File: config.mk
export PLATFORM = ihp-sg13g2
export DESIGN_NAME = pc_sequencer_flat
export DESIGN_NICKNAME = d
export VERILOG_FILES = /design/src/rtl/pc_seq_pkg.sv /design/src/rtl/pc_seq_if.sv /design/src/rtl/pc_redirect_buffer.sv /design/src/rtl/pc_sequencer.sv /design/src/flat_wrapper.sv
export SDC_FILE = /design/constraint.sdc
export NUM_CORES = 1
export LEC_CHECK = 0
export BUFFER_PORTS_ARGS = -buffer_cell sg13g2_buf_2
export CORE_MARGIN = 24
export CORE_UTILIZATION = 56
export DETAILED_ROUTE_END_ITERATION = 10
export PLACE_DENSITY = 0.85
export SKIP_CTS_REPAIR_TIMING = 1
export SLEW_MARGIN = 15
export SYNTH_ARGS = -nofsm -noshare
export SYNTH_HDL_FRONTEND = slang
export SYNTH_SLANG_ARGS = --single-unit
export TNS_END_PERCENT = 5
File: constraint.sdc
create_clock -name clk_pi -period 2.3 [get_ports clk_pi]
set_input_delay 0.23 -clock clk_pi [delete_from_list [all_inputs] [get_ports clk_pi]]
set_output_delay 0.23 -clock clk_pi [all_outputs]
set_load 0.01 [all_outputs]
File: src/rtl/pc_seq_pkg.sv
// Shared types and defaults for the PC sequencer: FSM state encoding and immediate widths.
package pc_seq_pkg;

  localparam int BR_IMM_W_DEF  = 6;
  localparam int JMP_IMM_W_DEF = 12;
  localparam int FLUSH_CNT_W   = 3;

  typedef enum logic [2:0] {
    ST_IDLE  = 3'd0,
    ST_RUN   = 3'd1,
    ST_WAIT  = 3'd2,
    ST_FLUSH = 3'd3,
    ST_HALT  = 3'd4
  } state_e;

endpackage

File: src/rtl/pc_seq_if.sv
// Decode/fetch-side inputs and program-counter control outputs of the PC sequencer.
interface pc_seq_if #(
  parameter int BR_IMM_W  = pc_seq_pkg::BR_IMM_W_DEF,
  parameter int JMP_IMM_W = pc_seq_pkg::JMP_IMM_W_DEF
);

  logic                 run_pi;
  logic                 imem_ready_pi;
  logic                 stall_pi;
  logic                 br_valid_pi;
  logic                 br_cond_pi;
  logic [BR_IMM_W-1:0]  br_imm_pi;
  logic                 jmp_valid_pi;
  logic [JMP_IMM_W-1:0] jmp_imm_pi;
  logic                 halt_pi;

  logic                 pc_clk_en_po;
  logic                 pc_reset_po;
  logic                 branch_taken_po;
  logic [BR_IMM_W-1:0]  branch_immediate_po;
  logic                 jump_taken_po;
  logic [JMP_IMM_W-1:0] jump_immediate_po;
  logic                 flush_po;
  logic                 halted_po;
  logic [2:0]           state_po;

  modport slave (
    input  run_pi, imem_ready_pi, stall_pi, br_valid_pi, br_cond_pi, br_imm_pi,
           jmp_valid_pi, jmp_imm_pi, halt_pi,
    output pc_clk_en_po, pc_reset_po, branch_taken_po, branch_immediate_po,
           jump_taken_po, jump_immediate_po, flush_po, halted_po, state_po
  );

  modport master (
    output run_pi, imem_ready_pi, stall_pi, br_valid_pi, br_cond_pi, br_imm_pi,
           jmp_valid_pi, jmp_imm_pi, halt_pi,
    input  pc_clk_en_po, pc_reset_po, branch_taken_po, branch_immediate_po,
           jump_taken_po, jump_immediate_po, flush_po, halted_po, state_po
  );

endinterface

File: src/rtl/pc_redirect_buffer.sv
// One-entry holding register for a redirect that arrived while fetch could not take it.
module pc_redirect_buffer #(
  parameter int IMM_W = 12
) (
  input  logic             clk_pi,
  input  logic             reset_pi,
  input  logic             load_i,
  input  logic             clear_i,
  input  logic             is_branch_i,
  input  logic [IMM_W-1:0] imm_i,
  output logic             valid_o,
  output logic             is_branch_o,
  output logic [IMM_W-1:0] imm_o
);

  logic             valid_q;
  logic             is_branch_q;
  logic [IMM_W-1:0] imm_q;

  // NOTE: state registers use non-blocking assignments so every flop samples pre-edge values.
  always_ff @(posedge clk_pi) begin
    if (reset_pi || (clear_i && !load_i)) begin
      valid_q     <= 1'b0;
      is_branch_q <= 1'b0;
      imm_q       <= '0;
    end else if (load_i) begin
      valid_q     <= 1'b1;
      is_branch_q <= is_branch_i;
      imm_q       <= imm_i;
    end
  end

  assign valid_o     = valid_q;
  assign is_branch_o = is_branch_q;
  assign imm_o       = imm_q;

endmodule

File: src/rtl/pc_sequencer.sv
// Drives the program counter's enable, reset and redirect inputs from decode and fetch status.
module pc_sequencer
  import pc_seq_pkg::*;
#(
  parameter int BR_IMM_W     = BR_IMM_W_DEF,
  parameter int JMP_IMM_W    = JMP_IMM_W_DEF,
  parameter int FLUSH_CYCLES = 1
) (
  input  logic     clk_pi,
  input  logic     reset_pi,
  pc_seq_if.slave  bus
);

  localparam logic [FLUSH_CNT_W-1:0] FLUSH_LOAD = FLUSH_CNT_W'(FLUSH_CYCLES - 1);

  state_e                 state_q, state_d;
  logic [FLUSH_CNT_W-1:0] flush_cnt_q, flush_cnt_d;

  logic                 go, br_hit, redirect;
  logic                 pend_load, pend_clear, pend_valid, pend_is_branch;
  logic [JMP_IMM_W-1:0] pend_imm, capture_imm;

  logic                 clk_en, br_taken, jmp_taken, flush, halted;
  logic [BR_IMM_W-1:0]  br_imm;
  logic [JMP_IMM_W-1:0] jmp_imm;

  assign go       = bus.imem_ready_pi & ~bus.stall_pi;
  assign br_hit   = bus.br_valid_pi & bus.br_cond_pi;
  assign redirect = br_hit | bus.jmp_valid_pi;

  // Branch offsets share the jump-width slot, zero-padded; only the low bits are replayed.
  assign capture_imm = br_hit ? {{(JMP_IMM_W-BR_IMM_W){1'b0}}, bus.br_imm_pi} : bus.jmp_imm_pi;

  pc_redirect_buffer #(.IMM_W(JMP_IMM_W)) u_pending (
    .clk_pi      (clk_pi),
    .reset_pi    (reset_pi),
    .load_i      (pend_load),
    .clear_i     (pend_clear),
    .is_branch_i (br_hit),
    .imm_i       (capture_imm),
    .valid_o     (pend_valid),
    .is_branch_o (pend_is_branch),
    .imm_o       (pend_imm)
  );

  always_ff @(posedge clk_pi) begin
    if (reset_pi) begin
      state_q     <= ST_IDLE;
      flush_cnt_q <= '0;
    end else begin
      state_q     <= state_d;
      flush_cnt_q <= flush_cnt_d;
    end
  end

  // NOTE: every always_comb target gets a default first, so no path can infer a latch.
  always_comb begin
    state_d     = state_q;
    flush_cnt_d = flush_cnt_q;
    clk_en      = 1'b0;
    br_taken    = 1'b0;
    br_imm      = '0;
    jmp_taken   = 1'b0;
    jmp_imm     = '0;
    flush       = 1'b0;
    halted      = 1'b0;
    pend_load   = 1'b0;
    pend_clear  = 1'b0;

    unique case (state_q)
      ST_IDLE: if (bus.run_pi) state_d = ST_RUN;
      ST_RUN: begin
        if (bus.halt_pi) begin
          state_d = ST_HALT;
        end else if (redirect && go) begin
          clk_en      = 1'b1;
          br_taken    = br_hit;
          br_imm      = br_hit ? bus.br_imm_pi : '0;
          jmp_taken   = ~br_hit;
          jmp_imm     = br_hit ? '0 : bus.jmp_imm_pi;
          state_d     = ST_FLUSH;
          flush_cnt_d = FLUSH_LOAD;
        end else if (redirect) begin
          pend_load = 1'b1;
          state_d   = ST_WAIT;
        end else begin
          clk_en = go;
        end
      end
      ST_WAIT: begin
        if (go && pend_valid) begin
          clk_en      = 1'b1;
          br_taken    = pend_is_branch;
          br_imm      = pend_is_branch ? pend_imm[BR_IMM_W-1:0] : '0;
          jmp_taken   = ~pend_is_branch;
          jmp_imm     = pend_is_branch ? '0 : pend_imm;
          pend_clear  = 1'b1;
          state_d     = ST_FLUSH;
          flush_cnt_d = FLUSH_LOAD;
        end
      end
      ST_FLUSH: begin
        flush  = 1'b1;
        clk_en = bus.imem_ready_pi;
        if (flush_cnt_q != '0)      flush_cnt_d = flush_cnt_q - 1'b1;
        else if (bus.imem_ready_pi) state_d     = ST_RUN;
      end
      ST_HALT: halted = 1'b1;
      default: state_d = ST_IDLE;
    endcase
  end

  assign bus.pc_clk_en_po        = clk_en;
  assign bus.pc_reset_po         = reset_pi | (state_q == ST_IDLE);
  assign bus.branch_taken_po     = br_taken;
  assign bus.branch_immediate_po = br_imm;
  assign bus.jump_taken_po       = jmp_taken;
  assign bus.jump_immediate_po   = jmp_imm;
  assign bus.flush_po            = flush;
  assign bus.halted_po           = halted;
  assign bus.state_po            = state_q;

endmodule

File: src/flat_wrapper.sv
// flat-port wrapper written by rule: the top's interface ports become plain ports
module pc_sequencer_flat import pc_seq_pkg::*;
#(
  parameter int BR_IMM_W     = BR_IMM_W_DEF,
  parameter int JMP_IMM_W    = JMP_IMM_W_DEF,
  parameter int FLUSH_CYCLES = 1
)
  (clk_pi, reset_pi, bus_run_pi, bus_imem_ready_pi, bus_stall_pi, bus_br_valid_pi, bus_br_cond_pi, bus_br_imm_pi, bus_jmp_valid_pi, bus_jmp_imm_pi, bus_halt_pi, bus_pc_clk_en_po, bus_pc_reset_po, bus_branch_taken_po, bus_branch_immediate_po, bus_jump_taken_po, bus_jump_immediate_po, bus_flush_po, bus_halted_po, bus_state_po);
  pc_seq_if #(.BR_IMM_W(BR_IMM_W), .JMP_IMM_W(JMP_IMM_W)) bus_i ();
  input  logic clk_pi;
  input  logic reset_pi;
  input wire logic [$bits(bus_i.run_pi)-1:0] bus_run_pi;
  input wire logic [$bits(bus_i.imem_ready_pi)-1:0] bus_imem_ready_pi;
  input wire logic [$bits(bus_i.stall_pi)-1:0] bus_stall_pi;
  input wire logic [$bits(bus_i.br_valid_pi)-1:0] bus_br_valid_pi;
  input wire logic [$bits(bus_i.br_cond_pi)-1:0] bus_br_cond_pi;
  input wire logic [$bits(bus_i.br_imm_pi)-1:0] bus_br_imm_pi;
  input wire logic [$bits(bus_i.jmp_valid_pi)-1:0] bus_jmp_valid_pi;
  input wire logic [$bits(bus_i.jmp_imm_pi)-1:0] bus_jmp_imm_pi;
  input wire logic [$bits(bus_i.halt_pi)-1:0] bus_halt_pi;
  output wire logic [$bits(bus_i.pc_clk_en_po)-1:0] bus_pc_clk_en_po;
  output wire logic [$bits(bus_i.pc_reset_po)-1:0] bus_pc_reset_po;
  output wire logic [$bits(bus_i.branch_taken_po)-1:0] bus_branch_taken_po;
  output wire logic [$bits(bus_i.branch_immediate_po)-1:0] bus_branch_immediate_po;
  output wire logic [$bits(bus_i.jump_taken_po)-1:0] bus_jump_taken_po;
  output wire logic [$bits(bus_i.jump_immediate_po)-1:0] bus_jump_immediate_po;
  output wire logic [$bits(bus_i.flush_po)-1:0] bus_flush_po;
  output wire logic [$bits(bus_i.halted_po)-1:0] bus_halted_po;
  output wire logic [$bits(bus_i.state_po)-1:0] bus_state_po;
  assign bus_i.run_pi = bus_run_pi;
  assign bus_i.imem_ready_pi = bus_imem_ready_pi;
  assign bus_i.stall_pi = bus_stall_pi;
  assign bus_i.br_valid_pi = bus_br_valid_pi;
  assign bus_i.br_cond_pi = bus_br_cond_pi;
  assign bus_i.br_imm_pi = bus_br_imm_pi;
  assign bus_i.jmp_valid_pi = bus_jmp_valid_pi;
  assign bus_i.jmp_imm_pi = bus_jmp_imm_pi;
  assign bus_i.halt_pi = bus_halt_pi;
  assign bus_pc_clk_en_po = bus_i.pc_clk_en_po;
  assign bus_pc_reset_po = bus_i.pc_reset_po;
  assign bus_branch_taken_po = bus_i.branch_taken_po;
  assign bus_branch_immediate_po = bus_i.branch_immediate_po;
  assign bus_jump_taken_po = bus_i.jump_taken_po;
  assign bus_jump_immediate_po = bus_i.jump_immediate_po;
  assign bus_flush_po = bus_i.flush_po;
  assign bus_halted_po = bus_i.halted_po;
  assign bus_state_po = bus_i.state_po;
  pc_sequencer #(.BR_IMM_W(BR_IMM_W), .JMP_IMM_W(JMP_IMM_W), .FLUSH_CYCLES(FLUSH_CYCLES)) u_core (.clk_pi(clk_pi), .reset_pi(reset_pi), .bus(bus_i));
endmodule
==> reports/metrics.yaml, run 1 <==
ant_nets: 0
nets: 306
setup_viol: 0
maxCapViolations: 0
tns_ps: 0
ioPinCount: 54
ys_top_cells_by_count: "nand2_1 (45), dfrbpq_1 (20), o21ai_1 (20), inv_1 (18), a21oi_1 (12)"
dr.first_iter.drc_count: 112
wl_metal3_um: 2670
cp.required_ps: 2070
fin_crit_ps: 1680
synth_top_area_cell: "dfrbpq_1"
synthXorXnorAreaFrac_pct: 0
clk_pin_slew_ps: 70
synth.avg_cell_area_um2: 13.0
arrival_ps: 1450
synth-simple-area-share_pct: 37.0
grt_usage_pct: 6.13
avgViaCountPerCell: 5.44
ys_warn_count: 1
die_h_um: 117
synthMuxAreaShare_pct: 0.687
finalHoldViolCount: 0
post-dp-hpwl_um: 5010
finClkSkew_ps: 8.87
yosysUniqueCellTypes: 28
yosysMostFrequentCell: "nand2_1"
p_leak_uw: 0.0869
yosysSeqAreaShare_pct: 37.1
r2r_slack_ps: 1000
wl_per_cell_um: 21.8
synth_comb_area_leader: "simple AND/OR/NAND/NOR gates"
max_freq_mhz: 593
synth_compound_area_share_pct: 13.9
clk_latency_ps: 200
status: "completed"
rsz0062_at_grt: "false"
tap_cells: 0
place_area_mm2: 0.00315
post-route-period-util_pct: 73.3
totalWireLength_um: 6040
core_region_area_mm2: 0.00441
peakVddDrop_v: 0.00283
crit_end: "bus_jump_immediate_po[11]"
wl_metal2_um: 3230
r2r-start: "u_core.bus.state_po[0]"
crit-reg2reg-capture: "u_core.u_pending.imm_o[1]"
synthCells: 203
slew_headroom_pct: 83.7
cts_inserted_buffers: 5
antennaDiodeCount: 0
drv_fanout: 0
ys.flop_type: "dfrbpq_1"
place_ws_ps: 714
crit_start: "u_core.u_pending.valid_o"
yosys.area.top_type_share_pct: 37.1
drive_above_1_share_pct: 22.0
netlist_area_mm2: 0.00264
die-area_mm2: 0.0136
grt_max_degree: 9
gp_congestion: 0.562
wl_metal4_um: 136
slew_violations: 0
htree_levels: 2
setup_slack_ps: 615
final_area_mm2: 0.00319
clockBufferDepth: 2
tightest_slew_ps: 408
tritoncts: "built"
crit_path_max_fanout: 8
ys_ff_latch: 20
powerDensity_mw_per_mm2: 223
dr_total_vias: 1508
synthTopCellsByArea: "dfrbpq_1 (37%), nand2_1 (12%), o21ai_1 (6.9%), a21oi_1 (4.1%), nor3_1 (3.8%)"
route.detailed.drc: 0
cts-root-buf: "buf_2"
cts_sinks: 20
dr.pass1.iters: 4
initial_core_util_pct: 59.9
grt_pass1_wl_um: 9500
row_count: 17
grt_overflow_total: 0
setup.worst_path.class: "reg2out"
critPathLaunchType: "flip-flop"
syn_to_final_growth_pct: 20.9
die_x_um: 117
portBuffers: 53
first_global_vias: 1514
crit_path_end_kind: "output pin"
antenna_found_initial: 0
reg2reg_depth: 6
hold_path.class: "in2reg"
-- cells by family after synthesis --
group | after synthesis
flip-flops | 20
AND/OR/NAND/NOR | 111
buffers and inverters | 32
multiplexers | 1
other | 1
AO/OA/AOI/OAI | 38
-- layout make-up --
class | count | area [µm²]
Multi-Input combinational cell | 150 | 1360
Fill cell | 243 | 1220
Sequential cell | 20 | 980
Timing Repair Buffer | 64 | 561
Tie cell | 20 | 145
Inverter | 18 | 98.0
Clock buffer | 5 | 45.4
-- report_power, final --
group          switching, µW  internal (µW)  total (µW)
combinational           57.0           42.2        99.3
sequential              6.60            485         492
clock                   76.8           43.4         120
total                    140            571         711
-- sequential cells by signal, indices dropped and copies added, names as in the netlist --
signal,count
u_core.u_pending.is_branch_o,1
u_core.bus.state_po,3
u_core.flush_cnt_q,3
u_core.u_pending.imm_o,12
u_core.u_pending.valid_o,1
-- routing by layer --
layer,part of all wire [%],GRT usage (%)
Metal4,2.3,0.0680
Metal5,0,0
Metal2,54,15.8
Metal3,44,9.43
-- through the flow --
step                instances  power (µW)  util, %  hold slack (ps)
global placement          272         596     71.3              272
finish                    277         712     72.4              194
detailed placement        272         599     71.3              276
floorplan                 222         564        -              259
CTS                       277         713     72.4              190
global route              277         738     72.4              189
-- placed cells by master, fill, tap and decap left out --
cell type / n
nand3b_1: 1
buf_1: 11
o21ai_1: 20
and2_1: 3
and4_1: 1
nand3_1: 9
a21o_1: 2
inv_1: 18
nand2_1: 45
nand2b_1: 5
and3_1: 6
nor3_1: 11
or2_1: 5
a22oi_1: 2
tiehi: 20
nor2b_1: 5
a21oi_1: 12
mux2_1: 1
nand4_1: 5
buf_2: 58
dfrbpq_1: 20
nor2_1: 11
a221oi_1: 2
or3_1: 1
nor4_2: 2
nor2b_2: 1
-- worst min-delay path by stage --
stage	startpoint	endpoint	slack (ps)	cells past startpoint
2_1_floorplan	u_core.flush_cnt_q[2]	u_core.flush_cnt_q[2]	260	2
3_3_place_gp	u_core.flush_cnt_q[2]	u_core.flush_cnt_q[2]	270	2
3_5_place_dp	u_core.flush_cnt_q[2]	u_core.flush_cnt_q[2]	280	2
4_1_cts	reset_pi	u_core.bus.state_po[2]	190	2
5_1_grt	reset_pi	u_core.bus.state_po[2]	190	2
6_report	reset_pi	u_core.bus.state_po[2]	190	2
-- worst max-delay path, stage by stage, from the launching register on --
cell,delay (ps)
dfrbpq_1,200
nand3b_1,270
nor4_2,310
buf_1,230
nand2_1,90
o21ai_1,50
buf_2,110
(Power assumes the default switching activity.)
==> run 2, diff against run 1 <==
--- a/config.mk
+++ b/config.mk
@@ -5,11 +5,12 @@
 export SDC_FILE = /design/constraint.sdc
 export NUM_CORES = 1
 export LEC_CHECK = 0
+export ABC_AREA = 1
 export BUFFER_PORTS_ARGS = -buffer_cell sg13g2_buf_2
 export CORE_MARGIN = 24
-export CORE_UTILIZATION = 56
+export CORE_UTILIZATION = 52
 export DETAILED_ROUTE_END_ITERATION = 10
-export PLACE_DENSITY = 0.85
+export PLACE_DENSITY = 0.8
 export SKIP_CTS_REPAIR_TIMING = 1
 export SLEW_MARGIN = 15
 export SYNTH_ARGS = -nofsm -noshare
==> constraint.sdc (replaced) <==
create_clock -name clk_pi -period 1.7 [get_ports clk_pi]
set_input_delay 0.17 -clock clk_pi [delete_from_list [all_inputs] [get_ports clk_pi]]
set_output_delay 0.17 -clock clk_pi [all_outputs]
set_load 0.01 [all_outputs]
==> reports/metrics.yaml, run 2 <==
status: "completed"
clockBufferDepth: 2  # unchanged
grt_pass1_wl_um: 9130  # -3.9%
grt_usage_pct: 5.88  # -0.24 points
tightest_slew_ps: 219  # -189 ps
synth_compound_area_share_pct: 18.6  # +4.7 points
cts_sinks: 20  # unchanged
die_h_um: 118  # +1.0%
tap_cells: 0  # unchanged
arrival_ps: 1330  # -120 ps
avgViaCountPerCell: 5.04  # -7.4%
route.detailed.drc: 0  # unchanged
syn_to_final_growth_pct: 27.0
synth-simple-area-share_pct: 33.5  # -3.6 points
gp_congestion: 0.521  # -7.3%
ant_nets: 0  # unchanged
die_x_um: 118  # +1.0%
tns_ps: 0  # unchanged
post-route-period-util_pct: 88.5
cts_inserted_buffers: 5  # unchanged
synth.avg_cell_area_um2: 12.3  # -5.3%
synthXorXnorAreaFrac_pct: 0  # unchanged
largest_reg_flops: 12  # unchanged
ioPinCount: 54  # unchanged
synth_top_area_cell: "dfrbpq_1"
hold_path_depth: 2  # unchanged
peakVddDrop_v: 0.00513  # +81%
drv_fanout: 0  # unchanged
synthCells: 206  # +1.5%
grt_max_degree: 9  # unchanged
yosysSeqAreaShare_pct: 38.6  # +1.5 points
antenna_found_initial: 0  # unchanged
wl_per_cell_um: 20.3  # -7.1%
setup.worst_path.class: "reg2out"
synthMuxAreaShare_pct: 0  # -0.69 points
tritoncts: "built"
finClkSkew_ps: 2.66  # -6.20 ps
core_region_area_mm2: 0.00447  # +1.4%
critPathLaunchType: "flip-flop"
reg2reg_depth: 9  # +3
maxCapViolations: 0  # unchanged
grt_overflow_total: 0  # unchanged
initial_core_util_pct: 56.7  # -3.1 points
die-area_mm2: 0.0139  # +2.0%
htree_levels: 2  # unchanged
dr.first_iter.drc_count: 56  # -50%
layout_commonest_cell: "buf_2"
setup_viol: 0  # unchanged
ys_warn_count: 1  # unchanged
fin_crit_ps: 1500
mostFrequentLayoutCells: "buf_2 (54), nand2_1 (51), o21ai_1 (28)"
slew_headroom_pct: 91.2  # +7.5 points
netlist_area_mm2: 0.00254  # -3.9%
dr.pass1.iters: 4  # unchanged
crit_path_max_fanout: 7  # -1
clk_pin_slew_ps: 40  # -30 ps
synth_comb_area_leader: "simple AND/OR/NAND/NOR gates"
nets: 314  # +2.6%
cts-root-buf: "buf_4"
yosysMostFrequentCell: "nand2_1"
rsz0062_at_grt: "false"
yosys.area.top_type_share_pct: 38.6  # +1.5 points
yosysUniqueCellTypes: 22  # -21%
crit_path_end_kind: "output pin"
totalWireLength_um: 5780  # -4.4%
drive_above_1_share_pct: 27.7  # +5.7 points
antennaDiodeCount: 0  # unchanged
powerDensity_mw_per_mm2: 460  # +110%
total_power_uw: 1480  # +110%
hold_path.class: "in2reg"
first_global_vias: 1471  # -2.8%
cp.required_ps: 1530  # -540 ps
ys_top_cells_by_count: "nand2_1 (51), o21ai_1 (28), inv_1 (25), a21oi_1 (24), dfrbpq_1 (20)"
dr_total_vias: 1437  # -4.7%
max_freq_mhz: 665
portBuffers: 53  # unchanged
ys.flop_type: "dfrbpq_1"
synthTopCellsByArea: "dfrbpq_1 (39%), nand2_1 (15%), o21ai_1 (10%), a21oi_1 (8.6%), inv_1 (5.4%)"
ys_ff_latch: 20  # unchanged
p_leak_uw: 0.0857  # -1.3%
slew_violations: 0  # unchanged
clk_latency_ps: 190  # about the same
finalHoldViolCount: 0  # unchanged
row_count: 17  # unchanged
post-dp-hpwl_um: 4790  # -4.5%
==> run 2: cell count changes in the layout (fill, tap and decap cells not counted), sizes merged, moves of 6 or more <==
cell and delta:
nor2b +6, o21ai +8, inv +11, and3 -6
nor3 -6, nor2 +6, a21oi +12, nand2 +11
==> run 2: worst max-delay path, cell delays in order (launching register included) <==
cell      delay, ps
dfrbpq_1        230
inv_2            70
nand2_2          60
nor2_1          110
inv_1            80
nor2_2          120
nand2b_2         80
buf_1           160
o21ai_1         120
buf_2           110
==> run 2: logic make-up after synthesis <==
family	count (synthesis)
and+or+nand+nor	100
AOI/OAI and AO/OA	52
DFF	20
other	1
buffers and inverters	33
==> run 2: final cells by class <==
cell class | count | area (µm²)
Fill cell | 272 | 1250
Timing Repair Buffer | 59 | 526
Inverter | 29 | 176
Sequential cell | 20 | 980
Multi-Input combinational cell | 152 | 1320
Tie cell | 20 | 145
Clock buffer | 5 | 72.6
==> run 2: final timing paths <==
path,startpoint,end,slack (ps)
setup / recovery,u_core.bus.state_po[2],bus_jump_immediate_po[5],200
hold / removal,reset_pi,u_core.bus.state_po[2],120
setup reg to reg,u_core.bus.state_po[0],u_core.u_pending.imm_o[6],460
hold reg to reg,u_core.u_pending.valid_o,u_core.u_pending.valid_o,300
==> run 2: metal layers <==
metal / GRT usage (%) / routed length, µm / vias to the layer above
Metal2: 15.4 / 3150 / 601
Metal1: - / - / 810
Metal5: 0 / 0 / -
Metal3: 8.87 / 2500 / 26
Metal4: 0 / 127 / 0
==> run 2: metrics by stage <==
step / hold WS [ps] / worst slack (ps) / instances / utilization, % / instance area (µm²)
5_1_grt: 108 / 88.1 / 285 / 72.0 / 3220
3_5_place_dp: 287 / 335 / 279 / 70.2 / 3140
2_1_floorplan: 226 / 623 / 225 / - / 2670
4_1_cts: 109 / 116 / 284 / 71.8 / 3210
3_3_place_gp: 285 / 331 / 279 / 70.2 / 3140
6_report: 119 / 196 / 285 / 72.0 / 3220
==> run 2: power breakdown <==
part           switching [µW]  total (µW)  internal, µW
logic                     265         466           201
registers                47.0         807           760
clock network            99.8         208           108
==> run 3, diff against run 2 <==
--- a/config.mk
+++ b/config.mk
@@ -8,12 +8,14 @@
 export ABC_AREA = 1
 export BUFFER_PORTS_ARGS = -buffer_cell sg13g2_buf_2
 export CORE_MARGIN = 24
-export CORE_UTILIZATION = 52
+export CORE_UTILIZATION = 54
+export CTS_CLUSTER_DIAMETER = 150
 export DETAILED_ROUTE_END_ITERATION = 10
 export PLACE_DENSITY = 0.8
 export SKIP_CTS_REPAIR_TIMING = 1
 export SLEW_MARGIN = 15
 export SYNTH_ARGS = -nofsm -noshare
 export SYNTH_HDL_FRONTEND = slang
+export SYNTH_HIERARCHICAL = 1
 export SYNTH_SLANG_ARGS = --single-unit
 export TNS_END_PERCENT = 5
==> reports/metrics.yaml, run 3 <==
status: "completed"
finClkSkew_ps: 4.91  # +2.25 ps
setup.worst_path.class: "reg2out"
clk_pin_slew_ps: 40  # about the same
slew_headroom_pct: 90.7  # -0.58 points
wl_metal4_um: 106  # -17%
ys_top_cells_by_count: "inv_1 (57), nand2_1 (43), nor2_1 (42), o21ai_1 (29), dfrbpq_1 (20)"
fill_cells: 305  # +12%
ys.flop_type: "dfrbpq_1"
clk_latency_ps: 180  # about the same
netlist_area_mm2: 0.00299  # +18%
dr_total_vias: 1661  # +16%
drive_above_1_share_pct: 26.2  # -1.6 points
grt_max_degree: 9  # unchanged
slew_violations: 0  # unchanged
peakVddDrop_v: 0.00237  # -54%
tritoncts: "built"
die-area_mm2: 0.0150  # +8.0%
tns_ps: 0  # unchanged
finalHoldViolCount: 0  # unchanged
setup_viol: 0  # unchanged
r2r_slack_ps: 300  # -160 ps
p_leak_uw: 0.120  # +40%
die_h_um: 122  # +3.9%
yosysMostFrequentCell: "inv_1"
crit_path_max_fanout: 8  # +1
ys_warn_count: 5  # +4
largest_reg_flops: 12  # unchanged
arrival_ps: 1350  # +20 ps
synthCells: 266  # +29%
crit-reg2reg-capture: "u_core/u_pending/imm_o[8]"
cts-root-buf: "buf_4"
gp_congestion: 0.560  # +7.5%
highest_layer: "Metal4"
grt_usage_pct: 5.97  # +0.087 points
route.detailed.drc: 0  # unchanged
multi_input_area_mm2: 0.00150  # +14%
synthTopCellsByArea: "dfrbpq_1 (33%), nand2_1 (10%), inv_1 (10%), nor2_1 (10%), o21ai_1 (8.8%)"
wl_per_cell_um: 18.6  # -8.2%
post-route-period-util_pct: 89.6  # +1.1 points
wl_metal2_um: 3580  # +14%
wl_metal3_um: 2710  # +8.6%
ys_ff_latch: 20  # unchanged
dr.pass1.iters: 4  # unchanged
portBuffers: 53  # unchanged
ioPinCount: 54  # unchanged
hold_path.class: "in2reg"
synth_top_area_cell: "dfrbpq_1"
tightest_slew_ps: 234  # +14.6 ps
nets: 373  # +19%
setup_slack_ps: 177  # -19.4 ps
place_ws_ps: 319  # -16.6 ps
avgViaCountPerCell: 4.83  # -4.2%
clockBufferDepth: 2  # unchanged
total_power_uw: 1380  # -7.1%
syn_to_final_growth_pct: 20.5
mostFrequentLayoutCells: "inv_1 (57), buf_2 (55), nand2_1 (43)"
seqCellArea_um2: 980  # unchanged
fin_crit_ps: 1520  # +19.4 ps
antennaDiodeCount: 0  # unchanged
ant_nets: 0  # unchanged
rsz0062_at_grt: "false"
crit_start: "u_core/bus.state_po[2]"
reg2reg_depth: 10  # +1
yosysSeqAreaShare_pct: 32.7  # -5.9 points
cp.required_ps: 1530  # about the same
grt_pass1_wl_um: 10500  # +15%
initial_core_util_pct: 56.0  # -0.72 points
antenna_found_initial: 0  # unchanged
htree_levels: 2  # unchanged
first_global_vias: 1705  # +16%
synth.avg_cell_area_um2: 11.2  # -8.7%
yosysUniqueCellTypes: 25  # +14%
yosys.area.top_type_share_pct: 32.7  # -5.9 points
tap_cells: 0  # unchanged
die_x_um: 122  # +3.9%
critPathLaunchType: "flip-flop"
grt_overflow_total: 0  # unchanged
dr.first_iter.drc_count: 104  # +86%
totalWireLength_um: 6400  # +11%
max_freq_mhz: 656  # -1.3%
cts_inserted_buffers: 5  # unchanged
post-dp-hpwl_um: 5400  # +13%
maxCapViolations: 0  # unchanged
layout_commonest_cell: "inv_1"
powerDensity_mw_per_mm2: 382  # -17%
row_count: 19  # +2
cts_sinks: 20  # unchanged
r2r-start: "u_core/bus.state_po[0]"
drv_fanout: 0  # unchanged
crit_end: "bus_jump_immediate_po[3]"
crit_path_end_kind: "output pin"
core_region_area_mm2: 0.00534  # +19%
## run 3: cell types whose count changed after synthesis, moves of 2 or more
cell,previous run,this run
nand2b_2,1,3
nand2_1,51,43
nor2_2,6,14
nor2_1,11,42
a21oi_1,24,5
nand3_1,4,10
nand3b_1,2,0
nand2b_1,3,7
inv_1,25,57
buf_2,0,2
## run 3: stage by stage
| step | instances | instance area, µm² | hold slack, ps | util, % |
|---|---|---|---|---|
| 3_3_place_gp | 339 | 3530 | 274 | 66.1 |
| 4_1_cts | 344 | 3600 | 131 | 67.4 |
| 6_report | 344 | 3610 | 132 | 67.5 |
| 3_5_place_dp | 339 | 3530 | 284 | 66.1 |
| 5_1_grt | 344 | 3610 | 130 | 67.5 |
| 2_1_floorplan | 284 | 3120 | 223 | - |
## run 3: where the power goes
part           switching, µW  internal [µW]
sequential              35.2            711
clock                    104            108
combinational            241            177
## run 3: cell families after synthesis
kind of cell | count (synthesis) | synth area share (%)
flops | 20 | 32.7
compound gates | 35 | 10.7
simple gates | 140 | 39.5
other cells | 2 | 0.485
buf+inv | 69 | 16.5
## run 3: final cells by class
cell class / instances / share of cell area, %
repair buffers: 63 / 15.5
inverters: 61 / 9.61
clock buffers: 5 / 2.01
flip-flops and latches: 20 / 27.2
tie cells: 20 / 4.03
multi-input cells: 175 / 41.7
## run 3: worst min-delay path by stage
stage                             endpoint  cells after the start             startpoint
floorplan           u_core/bus.state_po[2]                      1               reset_pi
global placement     u_core/flush_cnt_q[2]                      2  u_core/flush_cnt_q[2]
detailed placement   u_core/flush_cnt_q[2]                      2  u_core/flush_cnt_q[2]
CTS                 u_core/bus.state_po[2]                      2               reset_pi
global route        u_core/bus.state_po[2]                      2               reset_pi
finish              u_core/bus.state_po[2]                      2               reset_pi
## run 3: metal layers
| layer | GRT usage (%) | vias up |
|---|---|---|
| Metal5 | 0 | - |
| Metal4 | 0 | 0 |
| Metal3 | 8.81 | 28 |
| Metal2 | 15.9 | 695 |
| Metal1 | - | 938 |
## run 3: worst max-delay path: stages (launching register included)
cell      delay [ps]
dfrbpq_1         250
inv_4             50
nand2_2           60
nor2_2            80
nor2b_2          180
nand2b_2         140
buf_2            170
o21ai_1          120
buf_2            120
